### src/rtl/lc2k_alu_exec.sv
// ----------------------------------------------------------------------------
// lc2k_alu_exec
//   Execute stage of the single-cycle LC2K CPU. It picks operand B (register B
//   value or sign-extended offset), then computes add / nor / compare / pass-A
//   and raises the branch-taken flag. The result and branch flag are
//   combinational for the single-cycle datapath. A registered copy of the
//   result and a one-cycle done pulse drive the register-file and write-data
//   mux write enables.
//
// Parameters
//   WIDTH            datapath width in bits
//
// Ports
//   clk              system clock, rising-edge active
//   rst_n            asynchronous active-low reset
//   alu_val_a        operand A (regA value)
//   reg_b_value      regB value, operand-B candidate 0
//   offset_extended  sign-extended offset, operand-B candidate 1
//   ctrl_alu_val_b   operand-B select (0: reg_b_value, 1: offset_extended)
//   ctrl_operation   00 add, 01 nor, 10 compare (beq), 11 pass A (jalr)
//   start            instruction issue strobe, sampled on clk rise
//   alu_val_b        selected operand B (combinational)
//   alu_result       ALU result (combinational)
//   ctrl_beq         branch taken: compare op and A == B (combinational)
//   alu_result_q     result registered on an accepted start
//   ctrl_alu_done    one-cycle pulse in the cycle after start is accepted
// ----------------------------------------------------------------------------
module lc2k_alu_exec #(
    parameter int WIDTH = 32
) (
    input  logic             clk,
    input  logic             rst_n,
    input  logic [WIDTH-1:0] alu_val_a,
    input  logic [WIDTH-1:0] reg_b_value,
    input  logic [WIDTH-1:0] offset_extended,
    input  logic             ctrl_alu_val_b,
    input  logic [1:0]       ctrl_operation,
    input  logic             start,
    output logic [WIDTH-1:0] alu_val_b,
    output logic [WIDTH-1:0] alu_result,
    output logic             ctrl_beq,
    output logic [WIDTH-1:0] alu_result_q,
    output logic             ctrl_alu_done
);

    typedef enum logic [1:0] {
        OP_ADD  = 2'b00,
        OP_NOR  = 2'b01,
        OP_BEQ  = 2'b10,
        OP_PASS = 2'b11
    } alu_op_e;

    alu_op_e op;
    assign op = alu_op_e'(ctrl_operation);

    assign alu_val_b = ctrl_alu_val_b ? offset_extended : reg_b_value;

    // NOTE: every output of this block gets a default before the case, so no
    // path through it can leave a value unassigned and infer a latch.
    always_comb begin
        alu_result = alu_val_a;
        ctrl_beq   = 1'b0;
        unique case (op)
            OP_ADD:  alu_result = alu_val_a + alu_val_b;
            OP_NOR:  alu_result = ~(alu_val_a | alu_val_b);
            OP_BEQ: begin
                // The difference is zero exactly when the operands match. The
                // branch flag uses a direct full-width compare, so it does not
                // depend on the subtractor.
                alu_result = alu_val_a - alu_val_b;
                ctrl_beq   = (alu_val_a == alu_val_b);
            end
            OP_PASS: alu_result = alu_val_a;
            default: alu_result = alu_val_a;
        endcase
    end

    // NOTE: state registers use non-blocking assignments so that every flop
    // samples its pre-edge inputs, whatever order the statements are in.
    always_ff @(posedge clk or negedge rst_n) begin
        if (!rst_n) begin
            alu_result_q  <= '0;
            ctrl_alu_done <= 1'b0;
        end else begin
            ctrl_alu_done <= start;
            if (start) begin
                alu_result_q <= alu_result;
            end
        end
    end

endmodule

### config.mk
export PLATFORM = ihp-sg13g2
export DESIGN_NAME = lc2k_alu_exec
export DESIGN_NICKNAME = d
export VERILOG_FILES = /design/src/rtl/lc2k_alu_exec.sv
export SDC_FILE = /design/constraint.sdc
export NUM_CORES = 1
export LEC_CHECK = 0
export ABC_AREA = 1
export BUFFER_PORTS_ARGS = -buffer_cell sg13g2_buf_2
export CORE_ASPECT_RATIO = 0.6
export CORE_UTILIZATION = 35
export DETAILED_ROUTE_END_ITERATION = 8
export PLACE_DENSITY = 0.67
export SLEW_MARGIN = 20
export SYNTH_ARGS = -nofsm -noshare
export SYNTH_HDL_FRONTEND = slang
export SYNTH_SLANG_ARGS = --single-unit
### constraint.sdc
create_clock -name clk -period 5.1 [get_ports clk]
set_input_delay 1.275 -clock clk [delete_from_list [all_inputs] [get_ports clk]]
set_output_delay 1.275 -clock clk [all_outputs]
set_load 0.01 [all_outputs]
After elaboration in Yosys (flattened, before gate mapping). Index checks and enable logic that the tools add are counted. W data, S select, Z words.

Bits in registers: 33. Bits of input ports: 102. Output and inout bits: 98. Logic and storage cells: 14.

Add/sub/neg operators: 2. Eq/ne operators: 4. Mux-type cells: 3. Bitwise gates (word level): 2. Reductions and logical operators: 1.

Operators by type and width (number): $pmux W32 S4 (1); $add A32 B32 Y32 (1); $eq A32 B32 Y1 (1); $mux W32 (1); $not A32 Y32 (1); $or A32 B32 Y32 (1); $sub A32 B32 Y32 (1); $eq A2 B2 Y1 const B (2); $eq A2 B1 Y1 const B (1); $logic_not A2 Y1 (1); $mux W1 (1).

Longest topological paths before layout. Gate-level depths: netlist (run 1).

Depth in word-level cells: 4. Gate-level depth with buffers: 44. Mapped depth without buffers: 43.

Least setup slack after synthesis (run 1). No wires, ideal clock.

Path type: in2out. Start: in ctrl_alu_val_b. End: out alu_result[31]. Arrival time: 3.575 ns. Data required time: 3.825 ns. Setup slack: 0.250 ns. Cell stages on the path: 35. Buffers on the path: 1. Path through: buf_16 -> nand2_1 -> nand2_2 -> xnor2_1 -> nor2b_2 -> nand2_2 -> nand3_1 -> nand3_1 -> nand2_2 -> nand3_1 -> nand2_1 -> nand2_2 -> o21ai_1 -> nand2_1 -> nand2_1 -> nand2_2 -> nand2_2 -> nand3_1 -> nand2_2 -> nand3_1 -> nand2_2 -> nand2_2 -> nand2_2 -> nand2_1 -> nand2_2 -> nand2_2 -> nand2_2 -> nand2_1 -> nand2_2 -> nand2_2 -> nand2_2 -> nand2_2 -> a21oi_1 -> nor2_2 -> or2_1.

Elaborated cells on any way between the ends: 6. Classes of those cells: add/sub (2); mux (2); bitwise (2).

RTL lines: start, declared (line 36) `input logic ctrl_alu_val_b,`; $mux W32 (*) (line 56) `assign alu_val_b = ctrl_alu_val_b ? offset_extended : reg_b_value;`; net alu_val_b[2] (line 39) `output logic [WIDTH-1:0] alu_val_b,`; $sub A32 B32 Y32 / $add A32 B32 Y32 (equally long branches) (line 70, 64); $pmux W32 S4 (*) (line 63) `unique case (op)`; end, declared (line 40) `output logic [WIDTH-1:0] alu_result,`.

The timed path passes the listed nets; every way through them passes the cells marked *.

Worst setup path in the final report (run 1).
Start: in ctrl_alu_val_b. End: out alu_result[29].

Word-level cells in the longest chain between the ends: 4. Elaborated cells on any way between the ends: 6. Classes of those cells: add/sub (2); mux (2); bitwise (2).

Ends and longest elaborated chain (line): $mux W32 (*) (56); branches (longest 2 deep; another with $sub A32 B32 Y32); $pmux W32 S4 (*) (63).

Every way passes the cells marked *.

==> results of run 1 <==
-- sequential cells by signal, indices dropped and copies added (netlist names) --
name           cells
alu_result_q      32
ctrl_alu_done      1
-- synthesized netlist by cell type, drive strengths merged --
| cell type | count |
|---|---|
| nor4 | 2 |
| nor3 | 3 |
| inv | 139 |
| xnor2 | 8 |
| nand3b | 11 |
| nor2 | 144 |
| o21ai | 40 |
| dfrbpq | 33 |
| or2 | 1 |
| and2 | 2 |
| a221oi | 5 |
| a22oi | 31 |
| nand3 | 77 |
| nand2b | 9 |
| xor2 | 1 |
| nand2 | 173 |
| a21oi | 71 |
| nand4 | 3 |
| mux2 | 42 |
| buf | 21 |
| nor2b | 15 |
-- placed cells by master (no fill, tap or decap), types with 33 or more instances in the layout --
cell type  Yosys  layout
a21oi_1       69      65
buf_2          3     200
inv_1        135     141
nand2_2       70      88
mux2_1        42      42
nand3_1       77      77
nand2_1      103      85
nor2_1       136     133
o21ai_1       40      40
buf_1         15     209
dfrbpq_1      33      33
-- report_power, final --
part / internal, mW / switching [mW] / total (mW)
registers: 0.408 / 0.0151 / 0.423
logic: 0.230 / 0.285 / 0.515
clock network: 0.134 / 0.0906 / 0.225
-- stage by stage --
stage          hold WS (ns)  TNS [ns]  cell area [µm²]  std cells  setup WS [ns]
2_1_floorplan         0.294         0             8700        831          0.250
3_5_place_dp          0.290    -0.646            11800       1210         -0.177
6_report              0.294         0            12300       1241         0.0384
4_1_cts               0.299         0            12100       1229         0.0118
3_3_place_gp          0.280    -0.128            11800       1210        -0.0518
5_1_grt               0.313    -0.991            12300       1241         -0.215
-- logic make-up (layout without fill, tap and decap cells) --
family          after synthesis  in the layout
compound gates              147            147
flops                        33             33
mux                          42             42
buf+inv                     160            570
simple gates                440            440
xor+xnor                      9              9
-- repair_timing --
action / CTS / global route
setup buffers: 3 / 16
resized for setup: 8 / 26
endpoints found under the setup margin: 6 / 9
pin swaps: 4 / 17
-- routing by layer --
| metal | share of wire, % | up-vias | GRT usage (%) | routed length (µm) |
|---|---|---|---|---|
| Metal2 | 47 | 2934 | 21.5 | 13100 |
| Metal4 | 2.4 | 2 | 0 | 673 |
| Metal3 | 51 | 105 | 18.5 | 14300 |
| Metal5 | 0.10 | - | 0 | 29 |
| Metal1 | - | 3535 | - | - |
-- critical path, delay by kind of cell --
kind / cells / cell delay, ns
xor gates and xnor gates: 2 / 0.22
and+or+nand+nor: 30 / 1.56
buffers and inverters: 7 / 0.46
AOI/OAI and AO/OA: 2 / 0.25
-- final cells by class --
| type | instances | area, µm² | area share (%) |
|---|---|---|---|
| multi-input cells | 638 | 6190 | 50.2 |
| clock inverters | 7 | 38.1 | 0.309 |
| flip-flops and latches | 33 | 1620 | 13.1 |
| clock buffers | 9 | 212 | 1.72 |
| inverters | 139 | 793 | 6.43 |
| repair buffers | 415 | 3480 | 28.2 |
-- worst min-delay path by stage --
stage                           startpoint                to  slack, ns  depth (start not counted)
after floorplan           alu_result_q[29]  alu_result_q[29]       0.29                          2
after global placement    alu_result_q[29]  alu_result_q[29]       0.28                          2
after detailed placement  alu_result_q[29]  alu_result_q[29]       0.29                          2
after CTS                 alu_result_q[29]  alu_result_q[29]       0.30                          2
after global routing      alu_result_q[29]  alu_result_q[29]       0.31                          2
final                     alu_result_q[29]  alu_result_q[29]       0.29                          2
==> metrics.md, run 1 <==
| Metric | Value |
|---|---|
| Worst reg2reg path depth | `1` |
| Critical path required time | `approximately 3.8 ns` |
| Fin util | `51.8%` |
| Unrepaired setup endpoints after global routing | `yes` |
| Sequential share of the synthesized area | `18.6%` |
| Total GRT Usage | `9.93%` |
| NumNets Final | `1,338` |
| Clock sinks | `33` |
| Post-route ant nets | `0` |
| Area delta synth->final | `41.6%` |
| Worst flop-to-flop path endpoint | `alu_result_q[22]` |
| Pin count of the biggest net entering global routing | `9` |
| Complex-gate fraction of the synthesized area | `about 16%` |
| Max_cap viols | `0` |
| Power Density | `94.4 nW/µm²` |
| Tmin final | `5.06 ns` |
| Actual slew at the worst max-slew pin | `0.407 ns` |
| Antenna diode count | `0` |
| Initial Util | `36.6%` |
| Core ar. | `around 24,000 µm²` |
| Hold Crit Class | `reg2reg` |
| Fraction of layout cells with a size suffix above 1 | `a little over a quarter` |
| Hold Buf Count CTS | `0` |
| Max transition margin | `83.8%` |
| Die H | `157 µm` |
| Vias in the first global route | `6,821` |
| R2R setup slack | `4.66 ns` |
| Mapped Area | `8700 µm²` |
| First-pass DRT Iterations | `4` |
| Worst-Skew Late Latency | `0.17 ns` |
| CP startpoint | `ctrl_alu_val_b` |
| Slew Limit Fails | `0` |
| Post-synthesis xor/xnor area fraction | `1.50%` |
| Top cells by area, synth | `dfrbpq_1, nor2_1, nand2_2` |
| CP Capture Point | `alu_result[29]` |
| Routability Congestion | `0.572` |
| Avg Inst Size Synth | `10.5 µm²` |
| IO buf count | `199` |
| Status | `finished clean` |
| Final wirelength | `28,100 µm` |
| Leakage | `767 nW` |
| DRT iter0 DRCs | `roughly 350` |
| Syn nets | `933` |
| Unique masters post-synth | `32` |
| Setup crit start kind | `primary input` |
| Largest family of logic cells by synthesized area | `simple AND/OR/NAND/NOR gates` |
| DR WL/cell | `22.7 µm` |
| Post-synthesis simple-gate area fraction | `43.3%` |
| CTS Root Cell | `buf_8` |
| Post-synthesis cell count | `831` |
| Synth Register Bits | `33` |
| Period utilisation layout | `99.2%` |
| Synth top area share | `a little under a fifth` |
| GRT overflow | `0` |
| DR vias | `6,576` |
| CTS tree | `built` |
| Initial antenna violation count | `0` |
| DIE AREA | `37,500 µm²` |
| H-tree Lvls | `3` |
| Peak Freq | `approximately 200 MHz` |
| CP max FO | `7` |
| Row count | `31` |
| Via density | `5.30` |
| Final Setup Violations | `0` |
| Well tap count | `0` |
| First-pass GRT wire length | `43,200 µm` |
| Slowest stage cell, crit path | `o21ai_1` |
| Skew final | `0 ns` |
| Clock buffer count from CTS | `9` |
| Tot Pwr | `1.16 mW` |
| Die W | `239 µm` |
| Final hold viol count | `0` |
| DP HPWL | `24,300 µm` |
| CTS max path bufs | `2` |
| Number of placed I/O pins | `200` |
| Critical path arrival | `3.79 ns` |
| Post-synthesis mux area share | `under 10%` |
| Synth warnings | `1` |
| Fill count | `about 1,500` |
| Element type at the critical path end | `output pin` |
| Max VDD drop | `1.74 mV` |
| Reg clk slew, reported paths | `0.03 ns` |
| R2R Path Start | `alu_result_q[22]` |
| Most frequent CP cell | `nand2_2` |
| # DRC | `0` |
| Max-fanout violation count | `0` |
| Crit path kind | `in2out` |
| Cell taking the most area after synthesis | `dfrbpq_1` |
| Crit path largest cell delay | `roughly 0.14 ns` |
Note: power is estimated with default switching activity, not from simulation.
==> run 2, diff against run 1 <==
==> constraint.sdc (replaced) <==
create_clock -name clk -period 5.8 [get_ports clk]
set_input_delay 1.45 -clock clk [delete_from_list [all_inputs] [get_ports clk]]
set_output_delay 1.45 -clock clk [all_outputs]
set_load 0.01 [all_outputs]
==> metrics.md, run 2 (same netlist as run 1, synthesis figures left out) <==
| Metric | Value |
|---|---|
| Status | `finished clean` |
| Most frequent cells in the layout | `buf_2, inv_1, nor2_1` |
| Vias in the first global route | `6,378 (-6.5%)` |
| CTS max path bufs | `2 (unchanged)` |
| # DRC | `0 (unchanged)` |
| Final Instance Area | `11,500 µm² (-6.9%)` |
| Fraction of layout cells with a size suffix above 1 | `27.8% (+1.3 points)` |
| CP max FO | `4 (-3)` |
| Most frequent CP cell | `nand2_2` |
| DP HPWL | `23,400 µm (-3.6%)` |
| Critical path arrival | `4.19 ns (+0.40 ns)` |
| Power Density | `87.4 nW/µm² (-7.3%)` |
| Max VDD drop | `1.43 mV (-18%)` |
| Final hold viol count | `0 (unchanged)` |
| Initial Util | `36.6% (unchanged)` |
| Initial antenna violation count | `0 (unchanged)` |
| Peak Freq | `177 MHz` |
| Clock sinks | `33 (unchanged)` |
| DR WL/cell | `24.8 µm (+9.3%)` |
| Antenna diode count | `0 (unchanged)` |
| Worst flop-to-flop path endpoint | `alu_result_q[30]` |
| Number of placed I/O pins | `200 (unchanged)` |
| Skew final | `0 ns (unchanged)` |
| Post-route ant nets | `0 (unchanged)` |
| Row count | `31 (unchanged)` |
| Crit path largest cell delay | `0.18 ns (+0.04 ns)` |
| Final wirelength | `28,100 µm (about the same)` |
| R2R setup slack | `5.36 ns (+0.70 ns)` |
| Fill count | `1,600 (+3.9%)` |
| R2R Path Start | `alu_result_q[30]` |
| Unrepaired setup endpoints after global routing | `yes` |
| DRT iter0 DRCs | `397 (+15%)` |
| Hold Buf Count CTS | `0 (unchanged)` |
| Clock buffer count from CTS | `9 (unchanged)` |
| H-tree Lvls | `3 (unchanged)` |
| Max_cap viols | `0 (unchanged)` |
| First-pass DRT Iterations | `5 (+1)` |
| Final TNS setup | `0 ns (unchanged)` |
| Final Setup Violations | `0 (unchanged)` |
| Crit path kind | `in2out` |
| Commonest non-fill, non-tap cell in the layout | `buf_2` |
| Well tap count | `0 (unchanged)` |
| Die W | `239 µm (unchanged)` |
| Period utilisation layout | `97.3%` |
| Worst reg2reg path depth | `2 (+1)` |
| First-pass GRT wire length | `41,200 µm (-4.8%)` |
| Tot Pwr | `1.00 mW (-14%)` |
| Max reg flops | `32 (unchanged)` |
| Fin util | `48.2% (-3.6 points)` |
| Placement Cell Area | `10,600 µm² (-10%)` |
| Reg clk slew, reported paths | `0.03 ns (about the same)` |
| Pin count of the biggest net entering global routing | `9 (unchanged)` |
| Leakage | `809 nW (+5.5%)` |
| Worst hold slack | `0.296 ns (+0.00167 ns)` |
| GRT overflow | `0 (unchanged)` |
| Max-fanout violation count | `0 (unchanged)` |
| Core ar. | `23,800 µm² (unchanged)` |
| Top Registers | `alu_result_q: 32 flops, ctrl_alu_done: 1 flops` |
| Actual slew at the worst max-slew pin | `0.377 ns (-0.0299 ns)` |
| CTS Root Cell | `buf_8` |
| Slew Limit Fails | `0 (unchanged)` |
| DIE AREA | `37,500 µm² (unchanged)` |
| NumNets Final | `1,232 (-7.9%)` |
| Worst-Skew Late Latency | `0.17 ns (about the same)` |
| Tmin final | `5.64 ns` |
| Routability Congestion | `0.574 (+0.26%)` |
| Hold Crit Endpoint | `alu_result_q[29]` |
| Total GRT Usage | `9.57% (-0.36 points)` |
| Die H | `157 µm (unchanged)` |
| IO buf count | `199 (unchanged)` |
| DR vias | `6,290 (-4.3%)` |
| Critical path required time | `4.35 ns (+0.52 ns)` |
| CTS tree | `built` |
| Area delta synth->final | `31.8%` |
| Slowest stage cell, crit path | `nand3_1` |
| Register bank with the most flops | `alu_result_q` |
| Via density | `5.54 (+4.6%)` |
| Hold Crit Class | `reg2reg` |
| Setup crit start kind | `primary input` |
| Hold depth | `2 (unchanged)` |
| Element type at the critical path end | `output pin` |
| Max transition margin | `85.0% (+1.2 points)` |
| Hold path start | `alu_result_q[29]` |
-- run 2: changes by cell type in the layout (fill, tap and decap cells not counted), sizes merged --
cell,change
buf,-106
-- run 2: layer usage --
| layer | track usage (%) | share of wire [%] | vias up | wire [µm] |
|---|---|---|---|---|
| Metal1 | - | - | 3321 | - |
| Metal2 | 19.7 | 46 | 2849 | 12800 |
| Metal3 | 18.6 | 52 | 116 | 14700 |
| Metal4 | 0 | 2.0 | 4 | 576 |
| Metal5 | 0 | 0.075 | - | 21 |
-- run 2: final cells by class --
cell class	instances	area [µm²]	area share, %
Clock inverter	7	38.1	0.332
Sequential cell	33	1620	14.1
Timing Repair Buffer	309	2660	23.2
Inverter	139	793	6.91
Multi-Input combinational cell	638	6150	53.6
Clock buffer	9	212	1.85
-- run 2: timing repair --
| action | CTS | global route |
|---|---|---|
| gates cloned | 0 | 0 |
| pin swaps | 1 | 12 |
| endpoints found under the setup margin | 3 | 7 |
| setup buffers | 0 | 69 |
| resized for setup | 2 | 23 |
-- run 2: power by group --
| group | internal [mW] | switching [mW] |
|---|---|---|
| sequential | 0.359 | 0.0138 |
| combinational | 0.183 | 0.245 |
| clock | 0.118 | 0.0841 |
| total | 0.660 | 0.343 |
-- run 2: worst max-delay path: cells and delay by family --
family | cells | cell delay (ns)
AOI/OAI and AO/OA | 1 | 0.15
buffers and inverters | 3 | 0.21
and+or+nand+nor | 37 | 2.39
-- run 2: stage by stage --
step	worst slack [ns]	std cells
3_5_place_dp	-0.0250	1051
4_1_cts	0.0533	1067
2_1_floorplan	0.600	831
5_1_grt	-0.0938	1135
3_3_place_gp	0.0115	1051
6_report	0.158	1135
-- run 2: how the worst max path moves through the flow --
stage / start / to / cells after the start
finish: alu_val_a[1] / alu_result[31] / 41
global route: alu_val_a[1] / alu_result[31] / 41
CTS: ctrl_alu_val_b / alu_result[31] / 37
detailed placement: ctrl_alu_val_b / alu_result[30] / 34
global placement: ctrl_alu_val_b / alu_result[31] / 37
floorplan: ctrl_alu_val_b / alu_result[31] / 35
==> run 3, diff against run 2 <==
--- a/config.mk
+++ b/config.mk
@@ -8,9 +8,10 @@
 export ABC_AREA = 1
 export BUFFER_PORTS_ARGS = -buffer_cell sg13g2_buf_2
 export CORE_ASPECT_RATIO = 0.6
-export CORE_UTILIZATION = 35
+export CORE_UTILIZATION = 50
 export DETAILED_ROUTE_END_ITERATION = 8
-export PLACE_DENSITY = 0.67
+export PLACE_DENSITY = 0.88
+export SETUP_SLACK_MARGIN = 0.5
 export SLEW_MARGIN = 20
 export SYNTH_ARGS = -nofsm -noshare
 export SYNTH_HDL_FRONTEND = slang
==> metrics.md, run 3 (same netlist as run 1, synthesis figures left out) <==
| Metric | Value |
|---|---|
| Period utilisation layout | `116% (+18 points)` |
| Crit path kind | `in2reg` |
| Crit path largest cell delay | `0.20 ns (+0.02 ns)` |
| Non-Filler Instances | `1,553 (+37%)` |
| Switching share of power | `40.3% (+6.2 points)` |
| Clock Power Share | `16.0% (-4.2 points)` |
| Final Setup Violations | `23 (+23)` |
| Final hold viol count | `0 (unchanged)` |
| FF/Latch Area | `1620 µm² (unchanged)` |
| Area occupied by multi-input gates | `6260 µm² (+1.7%)` |
| Top Registers | `alu_result_q: 32 flops, ctrl_alu_done: 1 flops` |
| CTS max path bufs | `2 (unchanged)` |
| Vias in the first global route | `8,191 (+28%)` |
| Die H | `137 µm (-13%)` |
| Hold Buf Count CTS | `0 (unchanged)` |
| Fraction of layout cells with a size suffix above 1 | `28.6% (+0.75 points)` |
| Most frequent cells in the layout | `buf_1, buf_2, inv_1` |
| IO buf count | `199 (unchanged)` |
| Register share of total power | `28.3% (-8.8 points)` |
| Critical path buffers and inverters | `27 (+24)` |
| Slowest stage cell, crit path | `xnor2_1` |
| # DRC | `3 (+3)` |
| NumNets Final | `1,650 (+34%)` |
| GRT overflow | `0 (unchanged)` |
| CTS tree | `built` |
| DRT iter0 DRCs | `2,257 (+470%)` |
| Peak Freq | `149 MHz (-16%)` |
| Max reg flops | `32 (unchanged)` |
| Max transition margin | `80.8% (-4.2 points)` |
| Final WS setup | `-0.908 ns (-1.07 ns)` |
| Skew final | `0 ns (unchanged)` |
| DR vias | `11,100 (+76%)` |
| First-pass DRT Iterations | `9 (+4)` |
| Row count | `26 (-16%)` |
| Element type at the critical path end | `flip-flop` |
| Max_cap viols | `0 (unchanged)` |
| Fin util | `90.7% (+42 points)` |
| Most frequent CP cell | `nand2_2` |
| Commonest non-fill, non-tap cell in the layout | `buf_1` |
| Max VDD drop | `2.20 mV (+54%)` |
| Initial Util | `52.1% (+16 points)` |
| Fill count | `308 (-81%)` |
| Metal2 WL | `17,100 µm (+34%)` |
| Slew Limit Fails | `0 (unchanged)` |
| Tmin final | `6.71 ns (+1.07 ns)` |
| Crit-path leading delay family | `simple AND/OR/NAND/NOR gates` |
| Core ar. | `16,700 µm² (-30%)` |
| Actual slew at the worst max-slew pin | `0.482 ns (+0.104 ns)` |
| R2R setup slack | `5.14 ns (-0.22 ns)` |
| Final TNS setup | `-11.11 ns (-11.11 ns)` |
| DR WL/cell | `34.7 µm (+40%)` |
| Failing checks | `DRC, setup timing` |
| Cell internal pwr | `799 µW (+21%)` |
| Critical path required time | `5.87 ns (+1.52 ns)` |
| DIE AREA | `28,200 µm² (-25%)` |
| Worst-Skew Late Latency | `0.18 ns (about the same)` |
| Final Instance Area | `15,100 µm² (+32%)` |
| Initial antenna violation count | `0 (unchanged)` |
| Hold Crit Class | `reg2reg` |
| P_sw | `540 µW (+57%)` |
| CTS Root Cell | `buf_8` |
| WL Metal4 | `14,600 µm (+2400%)` |
| Final wirelength | `53,900 µm (+92%)` |
| DP HPWL | `21,900 µm (-6.2%)` |
| Antenna diode count | `0 (unchanged)` |
| Comb power frac | `55.7% (+13 points)` |
| Post-route ant nets | `0 (unchanged)` |
| Pin count of the biggest net entering global routing | `9 (unchanged)` |
| First-pass GRT wire length | `55,300 µm (+34%)` |
| H-tree Lvls | `3 (unchanged)` |
| Setup crit start kind | `primary input` |
| Well tap count | `0 (unchanged)` |
| Clock sinks | `33 (unchanged)` |
| Power Density | `88.4 nW/µm² (+1.1%)` |
| Routability Congestion | `0.588 (+2.5%)` |
| Area delta synth->final | `74.0%` |
| Unrepaired setup endpoints after global routing | `yes` |
| Dpl ws | `0.0507 ns (+0.0757 ns)` |
| Metal3 wire len | `20,200 µm (+37%)` |
| CP max FO | `7 (+3)` |
| Die W | `205 µm (-14%)` |
| Clock buffer count from CTS | `9 (unchanged)` |
| Leakage | `292 nW (-64%)` |
| Total GRT Usage | `17.0% (+7.4 points)` |
| DP Cell Count | `1,049 (-0.19%)` |
| Placement Cell Area | `10,600 µm² (-0.14%)` |
| Number of placed I/O pins | `200 (unchanged)` |
| Status | `finished with violations` |
| Max-fanout violation count | `0 (unchanged)` |
| Register bank with the most flops | `alu_result_q` |
| Reg clk slew, reported paths | `0.03 ns (about the same)` |
| Critical path arrival | `6.77 ns (+2.58 ns)` |
| Via density | `7.15 (+29%)` |
[run 3: changes by cell type in the layout (fill, tap and decap cells not counted), moves of 2 or more]
cell | previous run | this run
buf_1 | 106 | 427
buf_2 | 201 | 274
buf_8 | 10 | 33
a21oi_1 | 67 | 58
a21oi_2 | 4 | 13
nor2_1 | 134 | 125
nor2_2 | 10 | 19
nand2_1 | 92 | 85
nand2_2 | 81 | 88
inv_1 | 141 | 135
inv_2 | 4 | 8
inv_4 | 0 | 2
[run 3: power groups by stage]
stage | clock [mW] | sequential [mW] | combinational [mW]
2_1_floorplan | 0 | 0.381 | 0.226
3_3_place_gp | 0 | 0.374 | 0.380
3_5_place_dp | 0 | 0.374 | 0.389
5_1_grt | 0.219 | 0.380 | 0.760
4_1_cts | 0.199 | 0.373 | 0.514
6_report | 0.215 | 0.379 | 0.745
[run 3: layer usage]
metal | GRT usage [%] | vias up | part of all wire [%]
Metal1 | - | 4157 | -
Metal2 | 39.1 | 4703 | 32
Metal3 | 25.6 | 1827 | 38
Metal4 | 5.12 | 414 | 27
Metal5 | 0.0622 | - | 3.6
[run 3: cell type report]
cell class	instances	share of cell area (%)
inverters	139	5.35
clock buffers	9	1.40
flip-flops and latches	33	10.7
repair buffers	727	41.0
clock inverters	7	0.252
multi-input cells	638	41.3
[run 3: stage by stage]
stage,hold slack (ns),power [mW]
6_report,0.314,1.34
5_1_grt,0.328,1.36
4_1_cts,0.305,1.09
3_5_place_dp,0.295,0.763
3_3_place_gp,0.279,0.753
2_1_floorplan,0.294,0.606
[run 3: repair_timing]
item                                    4_1_cts  5_1_grt
gates resized for setup                      29      147
setup buffers                               365      123
endpoints found under the setup margin        9       25
pin swaps                                    17       27
gates cloned                                  0        0
[run 3: worst paths after layout]
kind | startpoint | to | cells past startpoint
hold reg to reg | alu_result_q[17] | alu_result_q[17] | 1
min in group asynchronous | rst_n | alu_result_q[19] | 1
max in group asynchronous | rst_n | alu_result_q[4] | 4
hold / removal | alu_result_q[17] | alu_result_q[17] | 1
setup reg to reg | alu_result_q[1] | alu_result_q[1] | 1
setup / recovery | ctrl_alu_val_b | alu_result_q[28] | 61
